==> config.mk <==
export PLATFORM = asap7
export DESIGN_NAME = fetch_unit
export DESIGN_NICKNAME = d
export VERILOG_FILES = /design/src/rtl/fetch_pkg.sv /design/src/rtl/fetch_out_buf.sv /design/src/rtl/fetch_unit.sv
export SDC_FILE = /design/constraint.sdc
export NUM_CORES = 1
export LEC_CHECK = 0
export BUFFER_PORTS_ARGS = -buffer_cell BUFx2_ASAP7_75t_R
export CAP_MARGIN = 0
export CELL_PAD_IN_SITES_DETAIL_PLACEMENT = 0
export CELL_PAD_IN_SITES_GLOBAL_PLACEMENT = 1
export CORE_ASPECT_RATIO = 1.75
export CORE_UTILIZATION = 30
export CORNER = WC
export CTS_CLUSTER_DIAMETER = 15
export CTS_CLUSTER_SIZE = 16
export DETAILED_ROUTE_END_ITERATION = 6
export PLACE_DENSITY = 0.62
export SLEW_MARGIN = 20
export SYNTH_ARGS = -nofsm -noshare
export SYNTH_HDL_FRONTEND = slang
export SYNTH_SLANG_ARGS = --single-unit
==> constraint.sdc <==
# times in ps, capacitances in fF
create_clock -name clk -period 680 [get_ports clk]
set_input_delay 136 -clock clk [delete_from_list [all_inputs] [get_ports clk]]
set_output_delay 136 -clock clk [all_outputs]
set_load 2 [all_outputs]
==> src/rtl/fetch_pkg.sv <==
// Shared types and constants for the instruction fetch unit.
package fetch_pkg;

    typedef enum logic [1:0] {
        StIdle,
        StWait,
        StDrop,
        StHalt
    } fetch_state_e;

    localparam logic [31:0] NOP_INSTR_DEFAULT = 32'h0000_0013;

    function automatic logic is_word_aligned(input logic [1:0] i_lsbs);
        return i_lsbs == 2'b00;
    endfunction

endpackage

==> src/rtl/fetch_out_buf.sv <==
// One-entry valid/ready output register with a dominant synchronous clear.
module fetch_out_buf
    import fetch_pkg::*;
#(
    parameter int unsigned WIDTH = 32
) (
    input  logic             clk,
    input  logic             reset,
    input  logic             i_clear,
    input  logic             i_load,
    input  logic [WIDTH-1:0] i_data,
    input  logic [WIDTH-1:0] i_pc,
    input  logic             i_fault,
    input  logic             i_ready,
    output logic             o_valid,
    output logic [WIDTH-1:0] o_data,
    output logic [WIDTH-1:0] o_pc,
    output logic             o_fault
);

    logic             r_valid;
    logic [WIDTH-1:0] r_data;
    logic [WIDTH-1:0] r_pc;
    logic             r_fault;

    // Load wins over a same-cycle drain so back-to-back refills keep the entry full.
    always_ff @(posedge clk or posedge reset) begin
        if (reset) begin
            r_valid <= 1'b0;
            r_data  <= '0;
            r_pc    <= '0;
            r_fault <= 1'b0;
        end else if (i_clear) begin
            r_valid <= 1'b0;
            r_fault <= 1'b0;
        end else if (i_load) begin
            r_valid <= 1'b1;
            r_data  <= i_data;
            r_pc    <= i_pc;
            r_fault <= i_fault;
        end else if (r_valid && i_ready) begin
            r_valid <= 1'b0;
        end
    end

    assign o_valid = r_valid;
    assign o_data  = r_data;
    assign o_pc    = r_pc;
    assign o_fault = r_fault;

endmodule

==> src/rtl/fetch_unit.sv <==
// Single-outstanding instruction fetch: request per PC, one-entry output buffer,
// flush/drop handling and a halt state for misaligned PCs.
module fetch_unit
    import fetch_pkg::*;
#(
    parameter int unsigned           ADDR_WIDTH = 32,
    parameter logic [ADDR_WIDTH-1:0] NOP_INSTR  = ADDR_WIDTH'(NOP_INSTR_DEFAULT)
) (
    input  logic                  clk,
    input  logic                  reset,
    input  logic [ADDR_WIDTH-1:0] pc_value,
    output logic                  pc_inc,
    input  logic                  flush,
    output logic                  imem_req,
    output logic [ADDR_WIDTH-1:0] imem_addr,
    input  logic                  imem_ack,
    input  logic [ADDR_WIDTH-1:0] imem_rdata,
    output logic                  instr_valid,
    input  logic                  instr_ready,
    output logic [ADDR_WIDTH-1:0] instr_data,
    output logic [ADDR_WIDTH-1:0] instr_pc,
    output logic                  instr_fault
);

    fetch_state_e          r_state;
    fetch_state_e          w_state_next;
    logic [ADDR_WIDTH-1:0] r_req_pc;
    logic [ADDR_WIDTH-1:0] w_req_pc_next;

    logic                  w_can_issue;
    logic                  w_buf_load;
    logic [ADDR_WIDTH-1:0] w_buf_data;
    logic [ADDR_WIDTH-1:0] w_buf_pc;
    logic                  w_buf_fault;

    always_ff @(posedge clk or posedge reset) begin
        if (reset) begin
            r_state  <= StIdle;
            r_req_pc <= '0;
        end else begin
            r_state  <= w_state_next;
            r_req_pc <= w_req_pc_next;
        end
    end

    // Only issue when the buffer will have room at the edge the response could land.
    assign w_can_issue = (r_state == StIdle) && !flush && (!instr_valid || instr_ready);

    always_comb begin
        w_state_next  = r_state;
        w_req_pc_next = r_req_pc;
        w_buf_load    = 1'b0;
        w_buf_data    = imem_rdata;
        w_buf_pc      = r_req_pc;
        w_buf_fault   = 1'b0;
        pc_inc        = 1'b0;

        unique case (r_state)
            StIdle: begin
                if (w_can_issue) begin
                    if (is_word_aligned(pc_value[1:0])) begin
                        w_req_pc_next = pc_value;
                        w_state_next  = StWait;
                    end else begin
                        w_buf_load   = 1'b1;
                        w_buf_data   = NOP_INSTR;
                        w_buf_pc     = pc_value;
                        w_buf_fault  = 1'b1;
                        w_state_next = StHalt;
                    end
                end
            end
            StWait: begin
                if (flush) begin
                    w_state_next = imem_ack ? StIdle : StDrop;
                end else if (imem_ack) begin
                    w_buf_load   = 1'b1;
                    pc_inc       = 1'b1;
                    w_state_next = StIdle;
                end
            end
            StDrop: begin
                if (imem_ack) begin
                    w_state_next = StIdle;
                end
            end
            StHalt: begin
                if (flush) begin
                    w_state_next = StIdle;
                end
            end
            default: w_state_next = StIdle;
        endcase
    end

    assign imem_req  = (r_state == StWait) || (r_state == StDrop);
    assign imem_addr = r_req_pc;

    fetch_out_buf #(
        .WIDTH (ADDR_WIDTH)
    ) u_out_buf (
        .clk     (clk),
        .reset   (reset),
        .i_clear (flush),
        .i_load  (w_buf_load),
        .i_data  (w_buf_data),
        .i_pc    (w_buf_pc),
        .i_fault (w_buf_fault),
        .i_ready (instr_ready),
        .o_valid (instr_valid),
        .o_data  (instr_data),
        .o_pc    (instr_pc),
        .o_fault (instr_fault)
    );

endmodule
==> asap7_excerpts/config.mk <==
# Excerpt of asap7/config.mk
# The design's config.mk overrides what is set with ?=.
export DONT_USE_CELLS          = *x1p*_ASAP7* *xp*_ASAP7*
export DONT_USE_CELLS          += SDF* ICG*
export PLACE_DENSITY ?= 0.60
export MIN_ROUTING_LAYER       ?= M2
export MIN_CLK_ROUTING_LAYER   ?= M4
export MAX_ROUTING_LAYER       ?= M7
==> asap7_excerpts/tech.lef <==
# Excerpt of asap7/lef/asap7_tech_1x_201209.lef
LAYER M1
  TYPE ROUTING ;
  DIRECTION VERTICAL ;
  PITCH 0.036 ;
  WIDTH 0.018 ;
END M1
LAYER M2
  TYPE ROUTING ;
  DIRECTION HORIZONTAL ;
  WIDTH 0.018 ;
  PITCH 0.045 0.036 ;
END M2
LAYER M3
  TYPE ROUTING ;
  DIRECTION VERTICAL ;
  PITCH 0.036 ;
  WIDTH 0.018 ;
END M3
LAYER M4
  TYPE ROUTING ;
  DIRECTION HORIZONTAL ;
  PITCH 0.048 ;
  WIDTH 0.024 ;
END M4
LAYER M5
  TYPE ROUTING ;
  DIRECTION VERTICAL ;
  PITCH 0.048 ;
  WIDTH 0.024 ;
END M5
LAYER M6
  TYPE ROUTING ;
  DIRECTION HORIZONTAL ;
  PITCH 0.064 ;
  WIDTH 0.032 ;
END M6
LAYER M7
  TYPE ROUTING ;
  DIRECTION VERTICAL ;
  PITCH 0.064 ;
  WIDTH 0.032 ;
  TYPE ROUTING ;
  DIRECTION VERTICAL ;
END M7
# Excerpt of asap7/lef/asap7sc7p5t_28_R_1x_220121a.lef
SITE asap7sc7p5t
  CLASS CORE ;
  SIZE 0.054 BY 0.270 ;
END asap7sc7p5t
==> asap7_excerpts/setRC.tcl <==
# Excerpt of asap7/setRC.tcl
# Resistance in kohm and capacitance in fF, per um of wire. Final timing uses extracted values instead.
set_layer_rc -layer M2 -resistance 4.62311E-02 -capacitance 1.84542E-01
set_layer_rc -layer M3 -resistance 3.63251E-02 -capacitance 1.53955E-01
set_layer_rc -layer M4 -resistance 2.03083E-02 -capacitance 1.89434E-01
set_layer_rc -layer M5 -resistance 1.93005E-02 -capacitance 1.71593E-01
set_layer_rc -layer M6 -resistance 1.18619E-02 -capacitance 1.76146E-01
set_layer_rc -layer M7 -resistance 1.25311E-02 -capacitance 1.47030E-01
set_wire_rc -signal -resistance 3.23151E-02 -capacitance 1.73323E-01
set_wire_rc -clock -resistance 5.13971E-02 -capacitance 1.44549E-01
==> asap7_excerpts/cells.lib <==
/* Parts of the Liberty data used for synthesis and timing (excerpt, values as in the source). It
   holds, for a selection of cell families, the type with the most total area after synthesis of run
   1. It also covers part of the worst setup path after synthesis of run 1. Delay tables are given
   for some arcs of that path. Units and nominal conditions, the same in each file, are given once.
   Other cells, attributes and tables are omitted. */
/* asap7/lib/NLDM/asap7sc7p5t_INVBUF_RVT_SS_nldm_220122.lib.gz */
library (asap7sc7p5t_INVBUF_RVT_SS_nldm_211120) {
  delay_model : table_lookup;
  capacitive_load_unit (1,ff);
  leakage_power_unit : "1pW";
  time_unit : "1ps";
  voltage_unit : "1V";
  nom_temperature : 100;
  nom_voltage : 0.63;
  operating_conditions (PVT_0P63V_100C) {
    process : 1;
    temperature : 100;
    voltage : 0.63;
  }
  lu_table_template (delay_template_7x7_x1) {
    variable_1 : input_net_transition;
    variable_2 : total_output_net_capacitance;
  }
  cell (BUFx6f_ASAP7_75t_R) {
    area : 0.1458;
    pin (Y) {
      direction : output;
      function : "A";
      timing () {
        related_pin : "A";
        timing_sense : positive_unate;
        timing_type : combinational;
        cell_fall (delay_template_7x7_x1) {
          index_1 ("5, 10, 20, 40, 80, 160, 320");
          index_2 ("2.88, 5.76, 11.52, 23.04, 46.08, 92.16, 184.32");
          values ( \
            "23.4347, 26.8166, 32.4494, 42.4492, 61.4884, 99.0754, 174.014", \
            "25.3251, 28.6431, 34.2268, 44.2316, 63.2571, 100.827, 175.808", \
            "28.8082, 32.1925, 37.8381, 47.8333, 66.8814, 104.484, 179.415", \
            "35.6888, 39.0962, 44.7122, 54.6717, 73.7153, 111.175, 186.126", \
            "45.8207, 49.4843, 55.4354, 65.6246, 84.6795, 122.125, 197.015", \
            "59.1864, 63.2342, 69.599, 80.1976, 99.4632, 136.81, 211.456", \
            "76.2117, 80.7925, 87.8708, 99.0524, 118.571, 156.154, 230.7" \
          );
        }
      }
    }
    pin (A) {
      direction : input;
      capacitance : 1.11924;
      rise_capacitance : 1.11924;
      fall_capacitance : 1.11802;
    }
  }
  cell (INVx1_ASAP7_75t_R) {
    area : 0.04374;
    leakage_power () {
      value : 707.158;
    }
    pin (Y) {
      direction : output;
      function : "!A";
    }
    pin (A) {
      direction : input;
      capacitance : 0.578766;
      rise_capacitance : 0.578766;
      fall_capacitance : 0.578112;
    }
  }
  cell (INVx3_ASAP7_75t_R) {
    area : 0.0729;
    pin (Y) {
      direction : output;
      function : "!A";
      timing () {
        related_pin : "A";
        timing_sense : negative_unate;
        timing_type : combinational;
        cell_rise (delay_template_7x7_x1) {
          index_1 ("5, 10, 20, 40, 80, 160, 320");
          index_2 ("1.44, 2.88, 5.76, 11.52, 23.04, 46.08, 92.16");
          values ( \
            "7.89883, 11.0951, 17.2875, 29.6614, 54.2702, 103.538, 201.881", \
            "9.6285, 12.7958, 19.0848, 31.4124, 56.0521, 105.197, 203.59", \
            "12.6526, 16.4988, 22.6516, 35.0887, 59.7013, 108.839, 207.188", \
            "16.6741, 22.0196, 30.0672, 42.6919, 67.225, 116.441, 214.339", \
            "21.7425, 29.1648, 40.5314, 56.9898, 82.3563, 130.745, 229.26", \
            "28.1855, 38.4913, 54.226, 77.2966, 110.864, 160.448, 259.1", \
            "36.462, 50.1739, 71.7124, 103.946, 150.707, 218.588, 320.473" \
          );
        }
      }
    }
    pin (A) {
      direction : input;
      capacitance : 1.64217;
      rise_capacitance : 1.64217;
      fall_capacitance : 1.6398;
    }
  }
}
/* asap7/lib/NLDM/asap7sc7p5t_OA_RVT_SS_nldm_211120.lib.gz */
library (asap7sc7p5t_OA_RVT_SS_nldm_211120) {
  cell (OA211x2_ASAP7_75t_R) {
    area : 0.11664;
    leakage_power () {
      value : 2244.72;
    }
    pin (Y) {
      direction : output;
      function : "(A1 * B * C) + (A2 * B * C)";
    }
    pin (A1) {
      direction : input;
      capacitance : 0.452518;
      rise_capacitance : 0.450054;
      fall_capacitance : 0.452518;
    }
    pin (A2) {
      direction : input;
      capacitance : 0.481403;
      rise_capacitance : 0.481403;
      fall_capacitance : 0.480953;
    }
    pin (B) {
      direction : input;
      capacitance : 0.364942;
      rise_capacitance : 0.364942;
      fall_capacitance : 0.359935;
    }
    pin (C) {
      direction : input;
      capacitance : 0.375156;
      rise_capacitance : 0.375156;
      fall_capacitance : 0.368269;
    }
  }
}
/* asap7/lib/NLDM/asap7sc7p5t_SEQ_RVT_SS_nldm_220123.lib */
library (asap7sc7p5t_SEQ_RVT_SS_nldm_220123) {
  cell (DFFASRHQNx1_ASAP7_75t_R) {
    area : 0.37908;
    leakage_power () {
      value : 4004.39;
    }
    pin (QN) {
      direction : output;
      function : "IQN";
    }
    pin (CLK) {
      direction : input;
      capacitance : 0.433982;
      rise_capacitance : 0.433982;
      fall_capacitance : 0.433396;
    }
    pin (D) {
      direction : input;
      capacitance : 0.527811;
      rise_capacitance : 0.527811;
      fall_capacitance : 0.521693;
    }
    pin (RESETN) {
      direction : input;
      capacitance : 0.704025;
      rise_capacitance : 0.704025;
      fall_capacitance : 0.701066;
    }
    pin (SETN) {
      direction : input;
      capacitance : 1.02641;
      rise_capacitance : 1.02641;
      fall_capacitance : 1.0259;
    }
    ff (IQN,IQNN) {
      clear : "!SETN";
      clocked_on : "CLK";
      next_state : "!D";
      preset : "!RESETN";
    }
  }
}
/* asap7/lib/NLDM/asap7sc7p5t_SIMPLE_RVT_SS_nldm_211120.lib.gz */
library (asap7sc7p5t_SIMPLE_RVT_SS_nldm_211120) {
  cell (AND5x1_ASAP7_75t_R) {
    area : 0.11664;
    leakage_power () {
      value : 1223.56;
    }
    pin (Y) {
      direction : output;
      function : "(A * B * C * D * E)";
    }
    pin (A) {
      direction : input;
      capacitance : 0.481024;
      rise_capacitance : 0.479277;
      fall_capacitance : 0.481024;
    }
    pin (B) {
      direction : input;
      capacitance : 0.433086;
      rise_capacitance : 0.433086;
      fall_capacitance : 0.423627;
    }
    pin (C) {
      direction : input;
      capacitance : 0.431762;
      rise_capacitance : 0.431762;
      fall_capacitance : 0.420615;
    }
    pin (D) {
      direction : input;
      capacitance : 0.431474;
      rise_capacitance : 0.431474;
      fall_capacitance : 0.420947;
    }
    pin (E) {
      direction : input;
      capacitance : 0.469494;
      rise_capacitance : 0.469494;
      fall_capacitance : 0.456673;
    }
  }
  cell (NAND2x1_ASAP7_75t_R) {
    area : 0.08748;
    leakage_power () {
      value : 1019.9;
    }
    pin (Y) {
      direction : output;
      function : "(!A) + (!B)";
    }
    pin (A) {
      direction : input;
      capacitance : 0.924899;
      rise_capacitance : 0.924899;
      fall_capacitance : 0.89242;
    }
    pin (B) {
      direction : input;
      capacitance : 0.924444;
      rise_capacitance : 0.924352;
      fall_capacitance : 0.924444;
    }
  }
}
# --- Word level (Yosys, flattened, before mapping) ---
# Cells that the tools add are included.
word_totals:
  ff_bits: 100
  input_bits: 69
  output_inout_bits: 100
  wordCells: 51
op_classes:
  eq_ne: 5
  n_mux: 25
  bitwise_logic: 1
  reduce_logical: 14
ops:
  columns: ["cell", "n"]
  rows:
  - ["$mux W32", 6]
  - ["$mux W2", 6]
  - ["$mux W1", 11]
  - ["$pmux W2 S4", 1]
  - ["$eq A2 B2 Y1 const B", 2]
  - ["$logic_not A2 Y1", 2]
  - ["$ne A2 B2 Y1 const B", 2]
  - ["$reduce_and A2 Y1", 2]
  - ["$logic_and A1 B1 Y1", 3]
  - ["$reduce_and A3 Y1", 1]
  - ["$reduce_bool A3 Y1", 1]
  - ["$eq A2 B1 Y1 const B", 1]
  - ["$logic_not A1 Y1", 2]
  - ["$logic_or A1 B1 Y1", 2]
  - ["$pmux W1 S2", 1]
  - ["$reduce_bool A2 Y1", 1]
  - ["$not A1 Y1", 1]

# --- Logic depth before layout (Yosys ltp) ---
# Gate-level depths: netlist of run 1.
logic_depth:
  word_depth: 7
  mapped_depth: 7
  ltp_nobuf: 5

# --- Modules after synthesis ---
# Synthesis of run 1 repeated with hierarchy kept, for this count alone.
unflattened:
  cells_unflattened: 560
  area_unflattened_um2: 77.230
modules_own_cells:
  columns: ["mod", "instances", "cells_per_inst", "area_per_inst_um2", "seq_area_each_um2"]
  rows:
  - ["fetch_out_buf", 1, 290, 43.448, 25.019]
  - ["fetch_unit", 1, 270, 33.782, 12.889]

# --- Least setup slack after synthesis of run 1 ---
# OpenSTA, ideal clock, no wires.
synth_path:
  path_type: "input port to output port"
  start: "input imem_ack"
  end: "output pc_inc"
  arrival_time_ps: 285.1
  required_ps: 544.0
  slack_ps: 258.9
  stages: 4
  cell_sequence: "INVx1 OR4x1 BUFx6f INVx3"
synth_between:
  elab_chain_len: 3
synth_lines:
  columns: ["element", "line_no", "rtl"]
  rows:
  - ["from (decl)", "fetch_unit.sv:16", "input logic imem_ack,"]
  - ["$mux W1", "fetch_unit.sv:76", "end else if (imem_ack) begin"]
  - ["$mux W1", "fetch_unit.sv:74", "if (flush) begin"]
  - ["$mux W1", "fetch_unit.sv:58", "unique case (r_state)"]
  - ["to (decl)", "fetch_unit.sv:12", "output logic pc_inc,"]
# No other way between the ends.

# --- Final worst setup path of run 1 ---
layout_path:
  start: "register r_state[1]"
  end: "output imem_req"
layout_between:
  elab_chain_len: 2
  elab_cells_between_ends: 3
  cone_classes: "eq/ne (2); reduce/logical (1)"
layout_lines:
  columns: ["element", "line_no", "rtl"]
  rows:
  - ["from (decl)", "fetch_unit.sv:25", "fetch_state_e r_state;"]
  - ["from (signal assigned)", "fetch_unit.sv:38", "r_state <= StIdle;"]
  - ["from (signal assigned)", "fetch_unit.sv:41", "r_state <= w_state_next;"]
  - ["$eq A2 B1 Y1 or $eq A2 B2 Y1 (tied branches)", "fetch_unit.sv:96", "assign imem_req = (r_state == StWait) || (r_state == StDrop);"]
  - ["$logic_or A1 B1 Y1 *", "fetch_unit.sv:96", null]
  - ["to (decl)", "fetch_unit.sv:14", "output logic imem_req,"]
# Every way passes the cells marked *; elsewhere a longest branch is shown, timed or not.

# --- The excerpt's cells in the synthesized netlist of run 1 ---
synth_cells_by_type:
  columns: ["cell", "n", "area_um2"]
  rows:
  - ["DFFASRHQNx1", 100, 37.908]
  - ["NAND2x1", 90, 7.873]
  - ["INVx1", 101, 4.418]
  - ["AND5x1", 31, 3.616]
  - ["OA211x2", 30, 3.499]
  - ["BUFx6f", 5, 0.729]
  - ["INVx3", 1, 0.073]
  - ["other types (18)", 184, 17.540]
  - ["total", 542, 75.656]

# --- Worst setup path after synthesis of run 1, arc by arc ---
# OpenSTA, ideal clock, no wires.
synth_launch:
  path_type: "input port to output port"
  input_arrival_ps: 136.0
synth_path_arcs:
  columns: ["cell", "pins", "edges", "input_slew_ps", "fanout", "output_load_fF", "arc_delay_ps", "t_out_ps"]
  rows:
  - ["INVx1", "A -> Y", "rise -> fall", 0.0, 4, 1.95, 12.3, 148.3]
  - ["OR4x1", "D -> Y", "fall -> fall", 21.6, 3, 2.21, 71.7, 220.0]
  - ["BUFx6f", "A -> Y", "fall -> fall", 38.4, 10, 7.89, 40.6, 260.6]
  - ["INVx3", "A -> Y", "fall -> rise", 21.0, 9, 6.48, 24.6, 285.1]
synth_capture:
  arrival_time_ps: 285.1
  required_ps: 544.0
  slack_ps: 258.9

==> impl_metrics.toml, run 1 <==
[flow_run]
cap_viol_max_count = 0

[timing]
period_needed_ps = 563
holdWs_ps = 63.8
skew_ps = 6.23
max_freq_mhz = 1780
slew_violations = 0
setup_viol = 0
tightest_slew_ps = 228
rsz0062_at_grt = "false"
hold_viol = 0
setup_tns_ps = 0
maxSlewHeadroom = 0.287
finalCritPeriodShare = 0.828

[setup_path]
endpoint_kind = "output pin"
required_ps = 544
worstPathMaxFanout = 32
regToRegStartpoint = "u_out_buf.o_valid"
r2r_setup_slack_ps = 236
rr_endpoint = "u_out_buf.o_data[25]"
crit_path_start_kind = "flip-flop"
arrival_ps = 427
worst_r2r_path_depth = 5
worstSetupPathType = "flip-flop to output pin"

[yosys]
yosys_warnings = 1
synth-async-reset-ratio = 1.00
postSynthCellCount = 542
synth_common_cells = "INVx1 (101), DFFASRHQNx1 (100), NAND2x1 (90)"
yosysSeqAreaShare = 0.501
synth_comb_area_leader = "compound AO/OA/AOI/OAI gates"
synth_most_common_cell = "INVx1"
synth_cell_types = 25
synth.top_cell.area_share = 0.501
synth-simple-area-share = 0.169
ys.flop_type = "DFFASRHQNx1"
yosysTopAreaCell = "DFFASRHQNx1"
synth-xor-area-share = 0.00212
ys_ff_latch = 100
synth_compound_area_frac = 0.188
synth_fa_ha_area_frac = 0
avgSynthCellArea_um2 = 0.140
synth_area_um2 = 75.7
synthTopCellsByArea = "DFFASRHQNx1 (50%), NAND2x1 (10%), INVx1 (5.8%)"

[drt]
detail-route-antenna-nets = 0
m4_wirelength_um = 172
drt-initial-drc-count = 165
via_per_inst = 6.13
dr_wl_m3_um = 961
vias = 5653
first_pass_iters = 3
wire_per_inst_um = 2.02
drc = 0
routed_wirelength_um = 1860
drt-m2-wl_um = 636

[clock_network]
h-tree-depth = 3
cts_tree = "done"
cts-hold-fix-buffers = 0
clk_root_buffer_cell = "BUFx4"
cts_setup_buffers = 0
clk_latency_ps = 97
clock-sinks = 100
clockBufferDepth = 2
post_cts_resize_count = 0
numCtsBuffers = 9
clkSlewWorstSetupHoldPaths_ps = 43

[floorplan]
die_y_um = 23.0
die_area_um2 = 322
coreArea_um2 = 248
floorplan.initialDensity = 0.305
die_w_um = 14.0
rows = 77
pin_count = 169

[cells_and_area]
fin_cells = 922
diodes = 0
seqCellArea_um2 = 37.9
syn_to_final_growth_pct = 24.1
drive_gt1_frac = 0.354
fillers = 1276
final_area_um2 = 93.9
nets = 832
multi_input_area_um2 = 27.2

[place]
routabilityCongestion = 0.551
dp_hpwl_um = 1310
io_buffers = 168
dpl-instance-area_um2 = 92.2
place_inst = 906

[global_routing]
grt_pass1_wl_um = 2880
grt_max_degree = 64
grt_pass1_vias = 5548
grt_overflow = 0
grt_usage = 0.0713

[power_and_ir_drop]
p_per_area_nw_per_um2 = 7360
cellLeakagePower_nw = 832
peakVddDrop_mv = 1.41

[hold_path]
min_to = "u_out_buf.o_pc[6]"
whs_path_depth = 3
min_path_type = "input pin to flip-flop"
hp-start = "pc_value[6]"

[outcome]
status = "finished, final reports clean"
## stage by stage
stage | util | total power [mW] | setup WS, ps
2_1_floorplan | - | 0.540 | 75.3
3_3_place_gp | 0.370 | 0.616 | 162
3_5_place_dp | 0.372 | 0.620 | 180
4_1_cts | 0.379 | 0.698 | 110
5_1_grt | 0.379 | 0.723 | 94.4
6_report | 0.379 | 0.691 | 117
## placed cells by master, fill, tap and decap left out, types with 30 or more instances in the layout
| master | count |
|---|---|
| BUFx2 | 178 |
| DFFASRHQNx1 | 100 |
| TIEHIx1 | 100 |
| INVx1 | 99 |
| NAND2x1 | 90 |
| AND5x1 | 31 |
| AO21x1 | 31 |
| OAI21x1 | 30 |
| OA211x2 | 30 |
| OA21x2 | 30 |
## kinds of logic (layout without fill, tap and decap cells)
kind of cell	count (synthesis)	after routing
AO/OA/AOI/OAI	131	131
XOR/XNOR	1	1
buffers and inverters	174	301
AND/OR/NAND/NOR	135	135
flip-flops	100	100
other	1	100
## worst max-delay path: stages, from the launching register on
cell and delay, ps:
DFFASRHQNx1 119, BUFx2 100, XOR2x2 76, BUFx2 33
## routing by layer
metal	share of wire	GRT usage
M3	0.52	0.154
M4	0.093	0.0249
M5	0.047	0.0281
M2	0.34	0.141
M6	0	0
M7	0	0
## flip-flops by register name, indices dropped and copies added (netlist names)
name and flops:
u_out_buf.o_pc 32, u_out_buf.o_fault 1, imem_addr 32, u_out_buf.o_data 32
u_out_buf.o_valid 1, r_state 2
## worst max path at each step
stage	startpoint	endpoint	slack, ps
detailed placement	pc_value[0]	r_state[1]	180
global route	r_state[1]	imem_req	94
floorplan	reset	imem_addr[0]	75
finish	r_state[1]	imem_req	117
global placement	instr_ready	u_out_buf.o_data[23]	162
CTS	r_state[1]	imem_req	110
## power by group
group	leakage (nW)	internal [mW]	switching, mW
clock network	29.3	0.0330	0.0447
logic	562	0.167	0.169
registers	240	0.227	0.0488
## area by class of cell
type	count	share of cell area
clock buffers	14	0.0165
clock inverters	2	0.00202
repair buffers	181	0.144
inverters	104	0.0497
multi-input cells	267	0.290
well taps	154	0.0478
flip-flops and latches	100	0.404
tie cells	100	0.0466
Note: power is estimated with default switching activity, not from simulation.
==> run 2: changes to the inputs <==
--- a/config.mk
+++ b/config.mk
@@ -15,7 +15,7 @@
 export CTS_CLUSTER_DIAMETER = 15
 export CTS_CLUSTER_SIZE = 16
 export DETAILED_ROUTE_END_ITERATION = 6
-export PLACE_DENSITY = 0.62
+export PLACE_DENSITY = 0.64
 export SLEW_MARGIN = 20
 export SYNTH_ARGS = -nofsm -noshare
 export SYNTH_HDL_FRONTEND = slang
==> constraint.sdc (replaced) <==
# times in ps, capacitances in fF
create_clock -name clk -period 490 [get_ports clk]
set_input_delay 98 -clock clk [delete_from_list [all_inputs] [get_ports clk]]
set_output_delay 98 -clock clk [all_outputs]
set_load 2 [all_outputs]
==> impl_metrics.toml, run 2 (same netlist as run 1, synthesis figures left out) <==
[clock_network]
clockBufferDepth = 2
cts_tree = "done"
clk_latency_ps = 101
cts-hold-fix-buffers = 0
clock-sinks = 100
clkSlewWorstSetupHoldPaths_ps = 44
h-tree-depth = 3
numCtsBuffers = 9
clk_root_buffer_cell = "BUFx4"

[drt]
detail-route-antenna-nets = 0
via_per_inst = 6.11
drc = 0
dr_wl_m3_um = 969
m4_wirelength_um = 183
wire_per_inst_um = 2.05
drt-initial-drc-count = 165
routed_wirelength_um = 1920
drt-m2-wl_um = 678
vias = 5715
first_pass_iters = 3

[floorplan]
coreArea_um2 = 248
die_w_um = 14.0
floorplan.initialDensity = 0.305
rows = 77
pin_count = 169
die_area_um2 = 322
die_y_um = 23.0

[setup_path]
worstSetupPathType = "flip-flop to output pin"
arrival_ps = 372
regToRegStartpoint = "r_state[1]"
rr_endpoint = "u_out_buf.o_data[23]"
worstPathMaxFanout = 8
endpoint_kind = "output pin"
worst_r2r_path_depth = 6
crit_path_start_kind = "flip-flop"
required_ps = 392
r2r_setup_slack_ps = 50

[timing]
finalCritPeriodShare = 0.960
maxSlewHeadroom = 0.389
skew_ps = 8.08
setup_viol = 0
slew_violations = 0
setup_tns_ps = 0
holdWs_ps = 23.5
hold_viol = 0
period_needed_ps = 470
rsz0062_at_grt = "false"
max_freq_mhz = 2130
tightest_slew_ps = 195

[global_routing]
grt_overflow = 0
grt_max_degree = 50
grt_pass1_vias = 5486
grt_usage = 0.0743
grt_pass1_wl_um = 2980

[power_and_ir_drop]
p_per_area_nw_per_um2 = 10200
peakVddDrop_mv = 2.27
cellLeakagePower_nw = 853
finalPower_mw = 0.969

[cells_and_area]
layout_commonest_cell = "BUFx2"
drive_gt1_frac = 0.365
final_area_um2 = 94.9
syn_to_final_growth_pct = 25.5
diodes = 0
nets = 845
final_util = 0.383
fillers = 1287
final_cell_mix = "BUFx2 (189), DFFASRHQNx1 (100), TIEHIx1 (100), INVx1 (99), NAND2x1 (90)"

[flow_run]
cap_viol_max_count = 0

[hold_path]
hp-start = "pc_value[14]"
min_path_type = "input pin to flip-flop"
whs_path_depth = 3
min_to = "u_out_buf.o_pc[14]"

[place]
routabilityCongestion = 0.539
dpl-instance-area_um2 = 92.5
io_buffers = 168
dp_hpwl_um = 1380

[outcome]
status = "finished, final reports clean"
[run 2: cell types whose count changed in the layout (fill, tap and decap cells not counted)]
cell	before	now
BUFx2	178	189
BUFx4f	1	0
INVx6	1	0
INVx3	2	1
BUFx8	0	1
BUFx5	2	4
BUFx3	0	3
BUFx6f	3	2
[run 2: worst max path at each step]
stage | from | to | slack (ps) | depth (start not counted)
final | r_state[1] | pc_inc | 20 | 4
after global routing | r_state[1] | pc_inc | 2 | 4
after CTS | r_state[1] | pc_inc | -5 | 4
after detailed placement | pc_value[0] | imem_addr[23] | 47 | 6
after global placement | pc_value[0] | imem_addr[19] | 51 | 6
after floorplan | r_state[1] | u_out_buf.o_data[12] | 92 | 7
[run 2: final cells by class]
type / count / area, um^2 / share of cell area
flip-flops and latches: 100 / 37.9 / 0.399
multi-input cells: 267 / 27.2 / 0.286
repair buffers: 194 / 14.5 / 0.153
inverters: 104 / 4.67 / 0.0491
well taps: 154 / 4.49 / 0.0473
tie cells: 100 / 4.37 / 0.0461
clock buffers: 16 / 1.79 / 0.0189
[run 2: metal layers]
metal / global-route usage / vias to the layer above / share of wire
M7: 0 / - / 0
M6: 0 / 0 / 0
M5: 0.0323 / 0 / 0.045
M4: 0.0271 / 81 / 0.095
M3: 0.153 / 360 / 0.51
M2: 0.152 / 3172 / 0.35
M1: - / 2102 / -
[run 2: what timing repair did]
item / 4_1_cts / 5_1_grt
setup buffers: 1 / 7
pin swaps: 0 / 1
setup endpoints to repair: 2 / 2
resized for setup: 2 / 3
[run 2: worst max-delay path: stages, from the launching register on]
cell and delay (ps):
DFFASRHQNx1 107, INVx2 21, OR4x1 75, INVx3 30
BUFx3 36
[run 2: power breakdown]
part           switching, mW  internal [mW]
logic                  0.240          0.236
clock network         0.0602         0.0507
registers             0.0661          0.315
total                  0.366          0.602
[run 2: per-stage QoR]
step	setup slack (ps)	instances
floorplan	91.9	641
global placement	51.4	911
detailed placement	46.6	911
CTS	-4.98	928
global route	2.01	935
finish	19.6	935
==> run 3: changes to the inputs <==
--- a/config.mk
+++ b/config.mk
@@ -5,6 +5,7 @@
 export SDC_FILE = /design/constraint.sdc
 export NUM_CORES = 1
 export LEC_CHECK = 0
+export ABC_AREA = 1
 export BUFFER_PORTS_ARGS = -buffer_cell BUFx2_ASAP7_75t_R
 export CAP_MARGIN = 0
 export CELL_PAD_IN_SITES_DETAIL_PLACEMENT = 0
==> impl_metrics.toml, run 3 <==
[clock_network]
clockBufferDepth = 2
cts_tree = "done"
h-tree-depth = 3
cts-hold-fix-buffers = 0
numCtsBuffers = 9
cts_setup_buffers = 0
clk_latency_ps = 80
clock-sinks = 100
clkSlewWorstSetupHoldPaths_ps = 28
post_cts_resize_count = 0
clk_root_buffer_cell = "BUFx8"

[global_routing]
grt_overflow = 0
grt_usage = 0.0742
grt_pass1_vias = 5675
grt_max_degree = 63
grt_pass1_wl_um = 3180

[timing]
maxSlewHeadroom = 0.312
tightest_slew_ps = 220
period_needed_ps = 450
setup_tns_ps = 0
rsz0062_at_grt = "false"
skew_ps = 4.78
max_freq_mhz = 2220
hold_viol = 0
slew_violations = 0
finalCritPeriodShare = 0.918
postLayoutSetupSlackWorst_ps = 40.0
setup_viol = 0

[place]
dpl-instance-area_um2 = 103
dp_slack_ps = 28.1
routabilityCongestion = 0.537
place_inst = 1016
io_buffers = 168
dp_hpwl_um = 1420

[power_and_ir_drop]
p_per_area_nw_per_um2 = 9810
peakVddDrop_mv = 2.67
cellLeakagePower_nw = 924

[yosys]
synth.top_cell.area_share = 0.459
synth_compound_area_frac = 0.132
synth_most_common_cell = "INVx1"
synth-simple-area-share = 0.300
synth_comb_area_leader = "simple AND/OR/NAND/NOR gates"
synth_fa_ha_area_frac = 0
synth-xor-area-share = 0.00194
synth_cell_types = 19
ys_ff_latch = 100
yosys_warnings = 1
synth_area_um2 = 82.7
synth-async-reset-ratio = 1.00
synthTopCellsByArea = "DFFASRHQNx1 (46%), NAND2x1 (14%), NAND3x1 (12%)"
ys.flop_type = "DFFASRHQNx1"
yosysSeqAreaShare = 0.459
synth_common_cells = "INVx1 (136), NAND2x1 (129), DFFASRHQNx1 (100)"
avgSynthCellArea_um2 = 0.135
postSynthCellCount = 610
yosysTopAreaCell = "DFFASRHQNx1"

[setup_path]
arrival_ps = 352
regToRegStartpoint = "r_state[0]"
required_ps = 392
crit_path_start_kind = "flip-flop"
crit_start = "r_state[0]"
worstSetupPathType = "flip-flop to output pin"
worstPathMaxFanout = 7
endpoint_kind = "output pin"

[drt]
routed_wirelength_um = 2060
vias = 5890
detail-route-antenna-nets = 0
drt-initial-drc-count = 74
drc = 0
first_pass_iters = 3
via_per_inst = 5.71
wire_per_inst_um = 2.00

[floorplan]
coreArea_um2 = 273
die_w_um = 14.5
die_y_um = 24.0
rows = 81
pin_count = 169
die_area_um2 = 349
floorplan.initialDensity = 0.303

[hold_path]
min_path_type = "input pin to asynchronous set/reset pin"

[outcome]
status = "finished, final reports clean"

[cells_and_area]
layout_commonest_cell = "BUFx2"
fillers = 1475
final_util = 0.386
syn_to_final_growth_pct = 27.3
final_cell_mix = "BUFx2 (172), INVx1 (134), NAND2x1 (129), DFFASRHQNx1 (100), TIEHIx1 (100)"
final_area_um2 = 105
drive_gt1_frac = 0.236
diodes = 0
fin_cells = 1031
nets = 934

[flow_run]
cap_viol_max_count = 0
==> run 3: cell count changes after synthesis, sizes merged, moves of 9 or more <==
cell   change
NOR2       +9
AND3      +28
AND5      -31
INV       +33
OA211     -30
OA21      -30
NAND3     +60
NAND2     +40
BUF       -32
OAI21     +33
==> run 3: kinds of logic after synthesis <==
group | after synthesis
XOR/XNOR | 1
AND/OR/NAND/NOR | 232
buffers and inverters | 175
flip-flops | 100
AO/OA/AOI/OAI | 101
other | 1
==> run 3: area by class of cell <==
class | count | area, um^2 | area share
clock buffer | 13 | 2.36 | 0.0225
clock inverter | 2 | 0.160 | 0.00152
tie | 100 | 4.37 | 0.0416
sequential | 100 | 37.9 | 0.360
tap | 162 | 4.72 | 0.0449
timing repair buffer | 183 | 13.7 | 0.131
multi-input combinational | 334 | 35.9 | 0.341
inverter | 137 | 6.08 | 0.0578
==> run 3: worst max-delay path, stage by stage (launching register included) <==
cell	delay, ps
DFFASRHQNx1	112
NOR2x2	38
NAND2x2	43
INVx2	34
BUFx2	43
==> run 3: path summary, 6_finish.rpt <==
kind,endpoint,slack (ps),depth (start not counted)
hold reg to reg,imem_addr[5],81,1
min in group clk,imem_addr[4],48,3
setup / recovery,pc_inc,40,4
max in group asynchronous,imem_addr[17],310,3
setup reg to reg,u_out_buf.o_pc[20],47,7
hold / removal,imem_addr[14],30,2
==> run 3: through the flow <==
stage	power, mW	hold slack (ps)
3_3_place_gp	0.902	81.5
2_1_floorplan	0.742	79.2
5_1_grt	1.08	25.1
4_1_cts	1.05	27.4
3_5_place_dp	0.903	82.2
6_report	1.03	30.2
==> run 3: power breakdown <==
| part | total, mW | switching [mW] | internal, mW |
|---|---|---|---|
| registers | 0.364 | 0.0426 | 0.321 |
| clock network | 0.142 | 0.0665 | 0.0757 |
| logic | 0.525 | 0.321 | 0.204 |
| total | 1.03 | 0.430 | 0.600 |
==> run 3: per-layer routing <==
metal  vias to the layer above  wire, um  track usage
M7                           -         0            0
M6                           0         0            0
M5                           0        81       0.0278
M4                          83       184       0.0290
M3                         287      1050        0.152
M2                        3259       747        0.154
M1                        2261         -            -
